===== src/rtl/ca_row_if.sv =====
// Bundle of the step/control inputs and the image-memory write port of the
// cellular-automaton row engine.
interface ca_row_if #(
    parameter int WIDTH = 80,
    parameter int ROWW  = 7,
    parameter int GENW  = 16
);
    logic             tick;
    logic             restart;
    logic [WIDTH-1:0] seed_in;
    logic [7:0]       rule_in;
    logic             rule_load;
    logic             mode_wrap;
    logic             mode_hold;
    logic             wr_ready;
    logic             wr_en;
    logic [ROWW-1:0]  wr_row;
    logic [WIDTH-1:0] wr_data;
    logic             busy;
    logic             frame_done;
    logic             overrun;
    logic [GENW-1:0]  gen_count;

    // Engine side
    modport master (
        input  tick, restart, seed_in, rule_in, rule_load, mode_wrap, mode_hold, wr_ready,
        output wr_en, wr_row, wr_data, busy, frame_done, overrun, gen_count
    );

    // Controller / memory side
    modport slave (
        output tick, restart, seed_in, rule_in, rule_load, mode_wrap, mode_hold, wr_ready,
        input  wr_en, wr_row, wr_data, busy, frame_done, overrun, gen_count
    );
endinterface


===== src/rtl/ca_row_engine.sv =====
// Elementary cellular-automaton row generator: evolves one row per step tick
// and streams each generation to the frame image memory.
module ca_row_engine #(
    parameter int          WIDTH        = 80,
    parameter int          ROWS         = 60,
    parameter int          FIRST_ROW    = 1,
    parameter int          ROWW         = 7,
    parameter logic [7:0]  DEFAULT_RULE = 8'd126,
    parameter int          GENW         = 16
) (
    input  logic      clk,
    input  logic      rst,
    ca_row_if.master  bus
);
    typedef enum logic [2:0] {S_SEED, S_WRITE, S_WAIT, S_STEP, S_HOLD} state_t;

    localparam logic [ROWW-1:0] FIRST = ROWW'(FIRST_ROW);
    localparam logic [ROWW-1:0] LAST  = ROWW'(ROWS - 1);

    state_t           state_q, state_d;
    logic [WIDTH-1:0] row_q, row_d, row_next;
    logic [ROWW-1:0]  wr_row_q, wr_row_d;
    logic [GENW-1:0]  gen_q, gen_d;
    logic [7:0]       rule_q;
    logic             pend_q, pend_d;
    logic             ovr_q, ovr_d;
    logic             fd_q, fd_d;
    logic             wr_en_q;
    logic             busy_q;
    logic             tick_busy;

    // Neighbourhood lookup; edge cells see the opposite edge or a constant 0.
    for (genvar gi = 0; gi < WIDTH; gi++) begin : g_cell
        logic l, r;
        if (gi == WIDTH - 1) begin : g_l_edge
            assign l = bus.mode_wrap & row_q[0];
        end else begin : g_l_in
            assign l = row_q[gi+1];
        end
        if (gi == 0) begin : g_r_edge
            assign r = bus.mode_wrap & row_q[WIDTH-1];
        end else begin : g_r_in
            assign r = row_q[gi-1];
        end
        assign row_next[gi] = rule_q[{l, row_q[gi], r}];
    end

    assign tick_busy = bus.tick && (state_q == S_SEED || state_q == S_WRITE || state_q == S_STEP);

    always_comb begin
        state_d  = state_q;
        row_d    = row_q;
        wr_row_d = wr_row_q;
        gen_d    = gen_q;
        pend_d   = pend_q;
        ovr_d    = ovr_q;
        fd_d     = 1'b0;

        if (tick_busy) begin
            if (pend_q) ovr_d  = 1'b1;
            else        pend_d = 1'b1;
        end

        case (state_q)
            S_SEED: begin
                row_d    = bus.seed_in;
                wr_row_d = FIRST;
                gen_d    = '0;
                state_d  = S_WRITE;
            end
            S_WRITE: begin
                // A tick landing on the accept cycle is honoured immediately.
                if (bus.wr_ready) begin
                    if (pend_q || bus.tick) begin
                        state_d = S_STEP;
                        pend_d  = 1'b0;
                    end else begin
                        state_d = S_WAIT;
                    end
                end
            end
            S_WAIT: begin
                if (bus.tick) state_d = S_STEP;
            end
            S_STEP: begin
                if (wr_row_q == LAST && bus.mode_hold) begin
                    fd_d    = 1'b1;
                    state_d = S_HOLD;
                end else begin
                    row_d   = row_next;
                    gen_d   = gen_q + 1'b1;
                    state_d = S_WRITE;
                    if (wr_row_q == LAST) begin
                        wr_row_d = FIRST;
                        fd_d     = 1'b1;
                    end else begin
                        wr_row_d = wr_row_q + 1'b1;
                    end
                end
            end
            S_HOLD: ;
            default: state_d = S_SEED;
        endcase

        if (bus.restart) begin
            state_d = S_SEED;
            pend_d  = 1'b0;
            ovr_d   = 1'b0;
            fd_d    = 1'b0;
        end
    end

    always_ff @(posedge clk) begin
        if (rst) begin
            state_q  <= S_SEED;
            row_q    <= '0;
            wr_row_q <= FIRST;
            gen_q    <= '0;
            rule_q   <= DEFAULT_RULE;
            pend_q   <= 1'b0;
            ovr_q    <= 1'b0;
            fd_q     <= 1'b0;
            wr_en_q  <= 1'b0;
            busy_q   <= 1'b0;
        end else begin
            state_q  <= state_d;
            row_q    <= row_d;
            wr_row_q <= wr_row_d;
            gen_q    <= gen_d;
            pend_q   <= pend_d;
            ovr_q    <= ovr_d;
            fd_q     <= fd_d;
            if (bus.rule_load) rule_q <= bus.rule_in;
            wr_en_q  <= (state_d == S_WRITE);
            busy_q   <= (state_d == S_SEED || state_d == S_WRITE || state_d == S_STEP);
        end
    end

    assign bus.wr_en      = wr_en_q;
    assign bus.wr_row     = wr_row_q;
    assign bus.wr_data    = row_q;
    assign bus.busy       = busy_q;
    assign bus.frame_done = fd_q;
    assign bus.overrun    = ovr_q;
    assign bus.gen_count  = gen_q;
endmodule


===== src/flat_wrapper.sv =====
// flat-port wrapper written by rule: the top's interface ports become plain ports
module ca_row_engine_flat 
#(
    parameter int          WIDTH        = 80,
    parameter int          ROWS         = 60,
    parameter int          FIRST_ROW    = 1,
    parameter int          ROWW         = 7,
    parameter logic [7:0]  DEFAULT_RULE = 8'd126,
    parameter int          GENW         = 16
)
  (clk, rst, bus_tick, bus_restart, bus_seed_in, bus_rule_in, bus_rule_load, bus_mode_wrap, bus_mode_hold, bus_wr_ready, bus_wr_en, bus_wr_row, bus_wr_data, bus_busy, bus_frame_done, bus_overrun, bus_gen_count);
  ca_row_if #(.WIDTH(WIDTH), .ROWW(ROWW), .GENW(GENW)) bus_i ();
  input  logic clk;
  input  logic rst;
  input wire logic [$bits(bus_i.tick)-1:0] bus_tick;
  input wire logic [$bits(bus_i.restart)-1:0] bus_restart;
  input wire logic [$bits(bus_i.seed_in)-1:0] bus_seed_in;
  input wire logic [$bits(bus_i.rule_in)-1:0] bus_rule_in;
  input wire logic [$bits(bus_i.rule_load)-1:0] bus_rule_load;
  input wire logic [$bits(bus_i.mode_wrap)-1:0] bus_mode_wrap;
  input wire logic [$bits(bus_i.mode_hold)-1:0] bus_mode_hold;
  input wire logic [$bits(bus_i.wr_ready)-1:0] bus_wr_ready;
  output wire logic [$bits(bus_i.wr_en)-1:0] bus_wr_en;
  output wire logic [$bits(bus_i.wr_row)-1:0] bus_wr_row;
  output wire logic [$bits(bus_i.wr_data)-1:0] bus_wr_data;
  output wire logic [$bits(bus_i.busy)-1:0] bus_busy;
  output wire logic [$bits(bus_i.frame_done)-1:0] bus_frame_done;
  output wire logic [$bits(bus_i.overrun)-1:0] bus_overrun;
  output wire logic [$bits(bus_i.gen_count)-1:0] bus_gen_count;
  assign bus_i.tick = bus_tick;
  assign bus_i.restart = bus_restart;
  assign bus_i.seed_in = bus_seed_in;
  assign bus_i.rule_in = bus_rule_in;
  assign bus_i.rule_load = bus_rule_load;
  assign bus_i.mode_wrap = bus_mode_wrap;
  assign bus_i.mode_hold = bus_mode_hold;
  assign bus_i.wr_ready = bus_wr_ready;
  assign bus_wr_en = bus_i.wr_en;
  assign bus_wr_row = bus_i.wr_row;
  assign bus_wr_data = bus_i.wr_data;
  assign bus_busy = bus_i.busy;
  assign bus_frame_done = bus_i.frame_done;
  assign bus_overrun = bus_i.overrun;
  assign bus_gen_count = bus_i.gen_count;
  ca_row_engine #(.WIDTH(WIDTH), .ROWS(ROWS), .FIRST_ROW(FIRST_ROW), .ROWW(ROWW), .DEFAULT_RULE(DEFAULT_RULE), .GENW(GENW)) u_core (.clk(clk), .rst(rst), .bus(bus_i));
endmodule

===== config.mk =====
export PLATFORM = ihp-sg13g2
export DESIGN_NAME = ca_row_engine_flat
export DESIGN_NICKNAME = d
export VERILOG_FILES = /design/src/rtl/ca_row_if.sv /design/src/rtl/ca_row_engine.sv /design/src/flat_wrapper.sv
export SDC_FILE = /design/constraint.sdc
export NUM_CORES = 1
export LEC_CHECK = 0
export BUFFER_PORTS_ARGS = -buffer_cell sg13g2_buf_1
export CAP_MARGIN = 20
export CORE_ASPECT_RATIO = 0.75
export CORE_MARGIN = 20
export CORE_UTILIZATION = 52
export CTS_BUF_LIST = sg13g2_buf_8
export DETAILED_ROUTE_END_ITERATION = 12
export HOLD_SLACK_MARGIN = 0.12
export PLACE_DENSITY = 0.74
export SLEW_MARGIN = 20
export SYNTH_ARGS = -nofsm -noshare
export SYNTH_HDL_FRONTEND = slang
export SYNTH_SLANG_ARGS = --single-unit

===== constraint.sdc =====
create_clock -name clk -period 1.6 [get_ports clk]
set_clock_uncertainty 0.1 [all_clocks]
set_input_delay 0.24 -clock clk [delete_from_list [all_inputs] [get_ports clk]]
set_output_delay 0.24 -clock clk [all_outputs]
set_load 0.03 [all_outputs]

# Yosys cells after proc, flatten, opt, wreduce, memory -nomap -nowiden
# Cells that the tools add are included.
classes:
  reduce_logical: 14
  n_addsub: 2
  bitwise_logic: 3
  n_eq_ne: 8
  mux: 179
  order_cmp: 80
ops:
  columns: ["operator", "count"]
  rows:
  - ["$lt 3x4->1 const B", 80]
  - ["$bmux 1 s3", 80]
  - ["$pmux 80 s2", 1]
  - ["$mux 1", 87]
  - ["$mux 80", 1]
  - ["$pmux 16 s2", 1]
  - ["$add 16x1->16 const B", 1]
  - ["$mux 16", 1]
  - ["$pmux 3 s5", 1]
  - ["$mux 7", 2]
  - ["$pmux 7 s2", 1]
  - ["$mux 3", 4]
  - ["$eq 3x2->1 const B", 3]
  - ["$add 7x1->7 const B", 1]
  - ["$eq 7x6->1 const B", 1]
  - ["$eq 3x1->1 const B", 2]
  - ["$logic_not 3->1", 2]
  - ["$logic_or 1x1->1", 5]
  - ["$reduce_and 2->1", 2]
  - ["$eq 3x3->1 const B", 1]
  - ["$reduce_or 3->1", 1]
  - ["$and 1x1->1", 2]
  - ["$logic_and 1x1->1", 2]
  - ["$ne 2x2->1 const B", 1]
  - ["other kinds (3)", 3]
word_totals:
  word_cells: 296
  output_inout_bits: 107
  input_bits: 96
  reg_bits: 119

# Depth between registers and ports, before layout
# Gate-level depths: netlist (run 1).
depth:
  ltp_word: 8
  mapped_depth: 10
  ltp_nobuf: 5

# Worst setup path before layout (run 1)
# No wires, ideal clock.
synth_timing:
  kind: "reg2reg"
  from: "reg u_core.wr_row_q[0], in the netlist u_core.bus.wr_row[0]"
  to: "reg u_core.row_q[64], in the netlist u_core.bus.wr_data[64]"
  t_required_ns: 1.362
  path_slack_ns: 0.068
  path_stages_with_launch: 10
  period_less_slack_ns: 1.532
  arrival_ns: 1.294
  setup_time_ns: 0.138
  path_buffers: 4
  cell_sequence: "dfrbpq_1 -> buf_8 -> and4_1 -> nand4_1 -> a21oi_2 -> buf_8 -> buf_16 -> buf_16 -> a21oi_2 -> a221oi_1"
synth_via:
  elab_chain_len: 4
synth_rtl:
  columns: ["item", "line", "text"]
  rows:
  - ["start, declared", "ca_row_engine.sv:22", "logic [ROWW-1:0] wr_row_q, wr_row_d;"]
  - ["start signal, assigned", "ca_row_engine.sv:128", "wr_row_q <= wr_row_d;"]
  - ["$eq 7x6->1", "ca_row_engine.sv:86", "if (wr_row_q == LAST && bus.mode_hold) begin"]
  - ["$logic_and 1x1->1", "ca_row_engine.sv:86", null]
  - ["$ne 2x2->1 (no source line)", null, null]
  - ["$reduce_and 2->1 (no source line)", null, null]
  - ["end signal, assigned", "ca_row_engine.sv:127", "row_q <= row_d;"]
  - ["end, declared", "ca_row_engine.sv:21", "logic [WIDTH-1:0] row_q, row_d, row_next;"]
# Every way passes these cells.
# A chain may end at the register's enable or synchronous reset.

# Worst setup path after layout (run 1)
layout_timing:
  from: "in bus_mode_hold"
  to: "reg u_core.row_q[12], in the netlist u_core.bus.wr_data[12]"
layout_via:
  elab_chain_len: 3
layout_rtl:
  columns: ["item", "line", "text"]
  rows:
  - ["start, declared", "flat_wrapper.sv:21", "input wire logic [$bits(bus_i.mode_hold)-1:0] bus_mode_hold;"]
  - ["$logic_and 1x1->1", "ca_row_engine.sv:86", null]
  - ["$ne 2x2->1 (no source line)", null, null]
  - ["$reduce_and 2->1 (no source line)", null, null]
# Every way passes these cells.

==> results.cfg, run 1 <==
[setup_path]
r2r_setup_slack_ns = 0.08
max_stage_delay_ns = 0.37
crit_end = u_core.bus.wr_data[12]
reg2reg_depth = 8
slowest_stage = dlygate4sd3_1
path_cells = dlygate4sd3_1 > buf_1 > nand4_1 > a21oi_2 > buf_8 > buf_2 > buf_2 > a21oi_1 > a221oi_1
arrival_ns = 1.62
crit_fanout = 8
worstSetupStartpointType = input pin
regToRegStartpoint = u_core.bus.wr_row[4]
required_ns = 1.66
startpoint = bus_mode_hold
crit_type = input pin to register
r2r-end = u_core.bus.wr_data[12]
end_kind = register
cpMostUsedCell = buf_2

[global_routing]
grt_max_degree = 17
grt_antenna_before_repair = 0
grt.overflow.total = 0
grt_pass1_wl_mm = 75.3
grt_pass1_vias = 10600
grtUsageTotal_pct = 11.3

[sta]
finalCriticalPeriod_ns = 1.56
hold_violations = 0
setup_slack_ns = 0.0403
post-route-period-util_pct = 97.5
max_slew_margin_pct = 87.3
setup_tns_ns = 0
worstMarginPinSlew_ns = 0.319
rsz0062_at_grt = no
slew_violations = 0
setup_viol = 0
hold_slack_ns = 0.141
fmax_mhz = 641
fanout_violations = 1

[power]
p_switching_mw = 2.29
switching_share_pct = 22.8
power.density_mw_per_mm2 = 400
power_frac_seq_pct = 45.2
vdd_ir_drop_max_mv = 8.75
fin_total_pwr_mw = 10.0
internal-power_mw = 7.75
pwr-share-comb_pct = 21.2
clkPwrFrac_pct = 33.6
leakagePower_nw = 959

[final_layout]
design_area_mm2 = 0.0251
drive_gt1_share_pct = 8.07
area_delta_synth_final_pct = 26.4
final_cell_mix = 371 x buf_1, 159 x mux4_1, 119 x tiehi
n_antenna_cell = 0
utilization_pct = 67.1
fillers = 1743
fin_cells = 1561
nets = 1650
layout_commonest_cell = buf_1

[hold_path]
hold_start = bus_rule_in[6]
hold_class = input pin to register

[cts]
root_buffer = buf_8
clk_pin_slew_ns = 0.02
clk_latency_ns = 0.31
cts_tree = built
htreeDepth = 5
numCtsBuffers = 49
cts_sinks = 119
cts_buffer_depth = 3

[detailed_routing]
ant_nets = 0
first_pass_iters = 4
first_iter_violations = 666
num_vias = 10200
drc = 0
wl_per_cell_um = 31.1
drt-total-wl_mm = 48.6
avgViaCountPerCell = 6.55

[yosys]
synth_comb_area_leader = multiplexers
synth_xor_area_share_pct = 0.511
synthSimpleGateAreaFrac_pct = 8.51
ys_warn_count = 1
synthDistinctLibCells = 32
synth_compound_area_share_pct = 13.0
synth_flop_cell = dfrbpq_1
synthMuxAreaShare_pct = 37.0
ys_ff_latch = 119
synth_cells = 1073
syn_avg_cell_area_um2 = 18.5
synth_area_mm2 = 0.0199
yosysSeqAreaShare_pct = 29.3

[placement]
place_ws_ns = 0.0339
dp_hpwl_mm = 36.5
gp_congestion = 0.567
placed_area_mm2 = 0.0225
portBuffers = 202
post-place-cells = 1414

[die]
die_y_um = 209
well_tap_count = 0
die_w_um = 266
num_rows = 44
initial_core_util_pct = 53.1
core_mm2 = 0.0374
io_pins = 203
die_area_mm2 = 0.0556

[outcome]
outcome = finished, violations left
violations = fanout limit

[job]
timing.max_cap.violations = 0
[how the worst min path moves through the flow]
stage	slack, ns	to	cells after the start
finish	0.14	u_core.rule_q[6]	3
global route	0.13	u_core.rule_q[6]	3
CTS	0.12	u_core.rule_q[1]	3
detailed placement	0.19	u_core.bus.overrun	2
global placement	0.18	u_core.bus.overrun	2
floorplan	0.18	u_core.pend_q	2
[critical path: cells and delay by family]
family	cells	cell delay [ns]
AO/OA/AOI/OAI	3	0.38
buffers and inverters	5	0.83
AND/OR/NAND/NOR	1	0.18
[power groups by stage]
stage	logic (mW)	clock network, mW	registers, mW
after global placement	1.93	0	4.55
after floorplan	1.61	0	4.45
after detailed placement	1.97	0	4.56
after global routing	2.26	3.54	4.56
final	2.13	3.37	4.54
after CTS	2.11	3.38	4.54
[kinds of logic after synthesis]
logic type / Yosys count
buffers and inverters: 292
multiplexers: 230
AO/OA/AOI/OAI: 225
AND/OR/NAND/NOR: 199
flip-flops: 119
XOR/XNOR: 7
other: 1
[metal layers]
layer   share of wire, %  track usage [%]  routed length, um
Metal5             0.025                0                 12
Metal3                45             18.2              21900
Metal4               3.0           0.0612               1430
Metal2                52             27.7              25300
[synthesized netlist by cell type, types with 4 or more instances]
cell        n  area share [%]
and4_1      5            0.37
inv_1      82             2.2
o21ai_1    17            0.78
a22oi_1    20             1.1
a221oi_1   79             5.8
a21oi_2    12            0.88
dfrbpq_1  119              29
nor3_1      8            0.37
mux4_1    159              30
buf_8      11             1.3
nand2_1    78             2.8
xnor2_1     4            0.29
nand2b_1    8            0.37
or2_1      10            0.46
nor2b_1     4            0.18
buf_1     173             6.3
nand3_1     9            0.41
buf_4       9            0.66
buf_2      15            0.68
or3_1      11            0.70
mux2_1     71             6.5
nand4_1     7            0.38
nor2_1     48             1.8
nand3b_1    6            0.38
a21oi_1    95             4.3
[state kept, by name (all words and copies together), names as in the netlist]
| signal | flops |
|---|---|
| u_core.bus.wr_en | 1 |
| u_core.bus.frame_done | 1 |
| u_core.pend_q | 1 |
| u_core.bus.gen_count | 16 |
| u_core.rule_q | 8 |
| u_core.state_q | 3 |
| u_core.bus.overrun | 1 |
| u_core.bus.busy | 1 |
| u_core.bus.wr_row | 7 |
| u_core.bus.wr_data | 80 |
[final cells by class]
| type | count | area, um^2 | area share, % |
|---|---|---|---|
| Multi-Input combinational cell | 661 | 11700 | 46.6 |
| Sequential cell | 119 | 5830 | 23.2 |
| Timing Repair Buffer | 522 | 5060 | 20.1 |
| Clock buffer | 49 | 1160 | 4.60 |
| Tie cell | 119 | 864 | 3.44 |
| Inverter | 82 | 446 | 1.78 |
| Clock inverter | 9 | 49.0 | 0.195 |
[repair_timing]
action | in CTS | in global routing
hold buffers | 87 | 1
setup buffers | 0 | 1
endpoints found under the setup margin | 0 | 46
endpoints found under the hold margin | 87 | 1
gates resized for setup | 0 | 2
No activity file was read; power rests on OpenSTA's default activity.
==> inputs of run 2 (changes only) <==
Settings changed: MAX_ROUTING_LAYER set to Metal4, PLACE_DENSITY 0.74 to 0.77.
Clock period 1.6 ns to 1.4 ns, I/O delays scaled along.
==> run 2 against run 1 <==
Against the previous run: final area rose by 5.8%; wire length grew 8.6%; global-route usage increased by 4.9 points; sequential share of layout area down 1.2 points; critical path depth shrank 1; count of clock-buffer cells in the layout is the same; largest cell class unchanged; die area unchanged; the flow finishes with violations (fanout limit, setup timing); first-iteration DRC count grew 1.4%; via count rose by 6.5%; worst setup slack got worse by 0.068 ns; register-to-register slack worse by 0.11 ns; utilization rose by 3.9 points.
==> results.cfg, run 2 (synthesis results as in run 1) <==
[outcome]
outcome = finished, violations left
violations = fanout limit, setup timing

[sta]
rsz0062_at_grt = yes
hold_violations = 0
max_slew_margin_pct = 86.8
fanout_violations = 1
setup_viol = 12
worstMarginPinSlew_ns = 0.330
fmax_mhz = 701
post-route-period-util_pct = 102
finalCriticalPeriod_ns = 1.43
setup_slack_ns = -0.0275
slew_violations = 0

[power]
power.density_mw_per_mm2 = 441
vdd_ir_drop_max_mv = 5.69
fin_total_pwr_mw = 11.7
leakagePower_nw = 915

[placement]
portBuffers = 202
gp_congestion = 0.691
dp_hpwl_mm = 37.5

[global_routing]
grt_antenna_before_repair = 0
grt.overflow.total = 0
grtUsageTotal_pct = 16.2
grt_pass1_vias = 10900
grt_max_degree = 17
grt_pass1_wl_mm = 78.5

[setup_path]
worstSetupStartpointType = register
path_delay_family = simple AND/OR/NAND/NOR gates
crit_fanout = 8
startpoint = u_core.bus.wr_row[0]
crit_type = register to register
critPathBufInv = 3
path_cells = and4_1 > nand4_1 > a21oi_2 > buf_8 > buf_16 > buf_8 > a21oi_1 > a221oi_1
cpMostUsedCell = buf_8
end_kind = register
regToRegStartpoint = u_core.bus.wr_row[0]
max_stage_delay_ns = 0.19
required_ns = 1.45
slowest_stage = dfrbpq_2
arrival_ns = 1.48

[detailed_routing]
avgViaCountPerCell = 6.77
drc = 0
first_iter_violations = 675
metal3_length_mm = 22.5
first_pass_iters = 5
drt-total-wl_mm = 52.8
ant_nets = 0
num_vias = 10900
wl_per_cell_um = 32.8
wl_metal2_mm = 27.7
metal4_length_mm = 2.52

[cts]
htreeDepth = 5
clk_pin_slew_ns = 0.03
clk_latency_ns = 0.31
cts_sinks = 119
cts_buffer_depth = 3
root_buffer = buf_8
cts_tree = built
numCtsBuffers = 49

[hold_path]
hold_class = input pin to register
hold_start = bus_wr_ready

[die]
initial_core_util_pct = 53.1
well_tap_count = 0
die_area_mm2 = 0.0556
die_y_um = 209
core_mm2 = 0.0374
io_pins = 203
die_w_um = 266
num_rows = 44

[final_layout]
nets = 1696
area_delta_synth_final_pct = 33.7
drive_gt1_share_pct = 13.3
largest_reg_flops = 80
n_antenna_cell = 0
utilization_pct = 71.0
final_cell_mix = 360 x buf_1, 159 x mux4_1, 119 x tiehi
layout_commonest_cell = buf_1

[job]
timing.max_cap.violations = 0
[run 2: cell types whose count changed in the layout (fill, tap and decap cells not counted), moves of 11 or more]
cell / previous run / this run
buf_1: 371 / 360
a21oi_2: 12 / 39
a21oi_1: 95 / 68
buf_8: 70 / 93
buf_16: 0 / 13
buf_2: 32 / 49
[run 2: timing repair]
| action | in CTS | in global routing |
|---|---|---|
| endpoints found under the hold margin | 96 | 0 |
| setup buffers | 0 | 7 |
| endpoints found under the setup margin | 6 | 87 |
| hold buffers | 93 | 0 |
| gates resized for setup | 5 | 82 |
| pin swaps | 1 | 60 |
[run 2: worst register-to-register path, stage by stage (launching register included)]
cell and delay (ns):
dfrbpq_2 0.19, and4_1 0.17, nand4_1 0.16, a21oi_2 0.12
buf_8 0.14, buf_16 0.11, buf_8 0.08, a21oi_1 0.04
a221oi_1 0.17
[run 2: layout make-up]
type                    instances  area [um^2]
clock inverters                10         54.4
inverters                      82          446
fillers                      1598        10900
flip-flops and latches        119         5840
clock buffers                  49         1160
multi-input cells             661        11900
repair buffers                568         6330
tie cells                     119          864
[run 2: metrics by stage]
stage          TNS (ns)  setup slack (ns)  hold WS, ns  std cells  instance area, um^2
2_1_floorplan    -0.236           -0.0237        0.175       1191                20700
3_3_place_gp          0            0.0246        0.179       1448                23100
3_5_place_dp    -0.0175           -0.0108        0.194       1449                23100
4_1_cts               0          0.000547        0.124       1601                25800
5_1_grt           -4.38           -0.0959        0.160       1608                26600
6_report         -0.177           -0.0275        0.158       1608                26600
[run 2: power by group]
group | internal [mW] | switching (mW) | total (mW)
clock network | 2.58 | 1.28 | 3.86
logic | 1.62 | 1.07 | 2.69
registers | 4.82 | 0.359 | 5.18
[run 2: path summary, 6_finish.rpt]
path | end | slack, ns | cells after the start
worst max-delay path | u_core.bus.wr_data[34] | -0.03 | 8
worst min-delay path | u_core.pend_q | 0.16 | 4
worst max register to register | u_core.bus.wr_data[34] | -0.03 | 8
worst min register to register | u_core.bus.overrun | 0.20 | 2
[run 2: metal layers]
layer,share of wire (%),track usage (%)
Metal3,43,18.4
Metal4,4.8,0.252
Metal2,53,29.4
Metal5,0,-
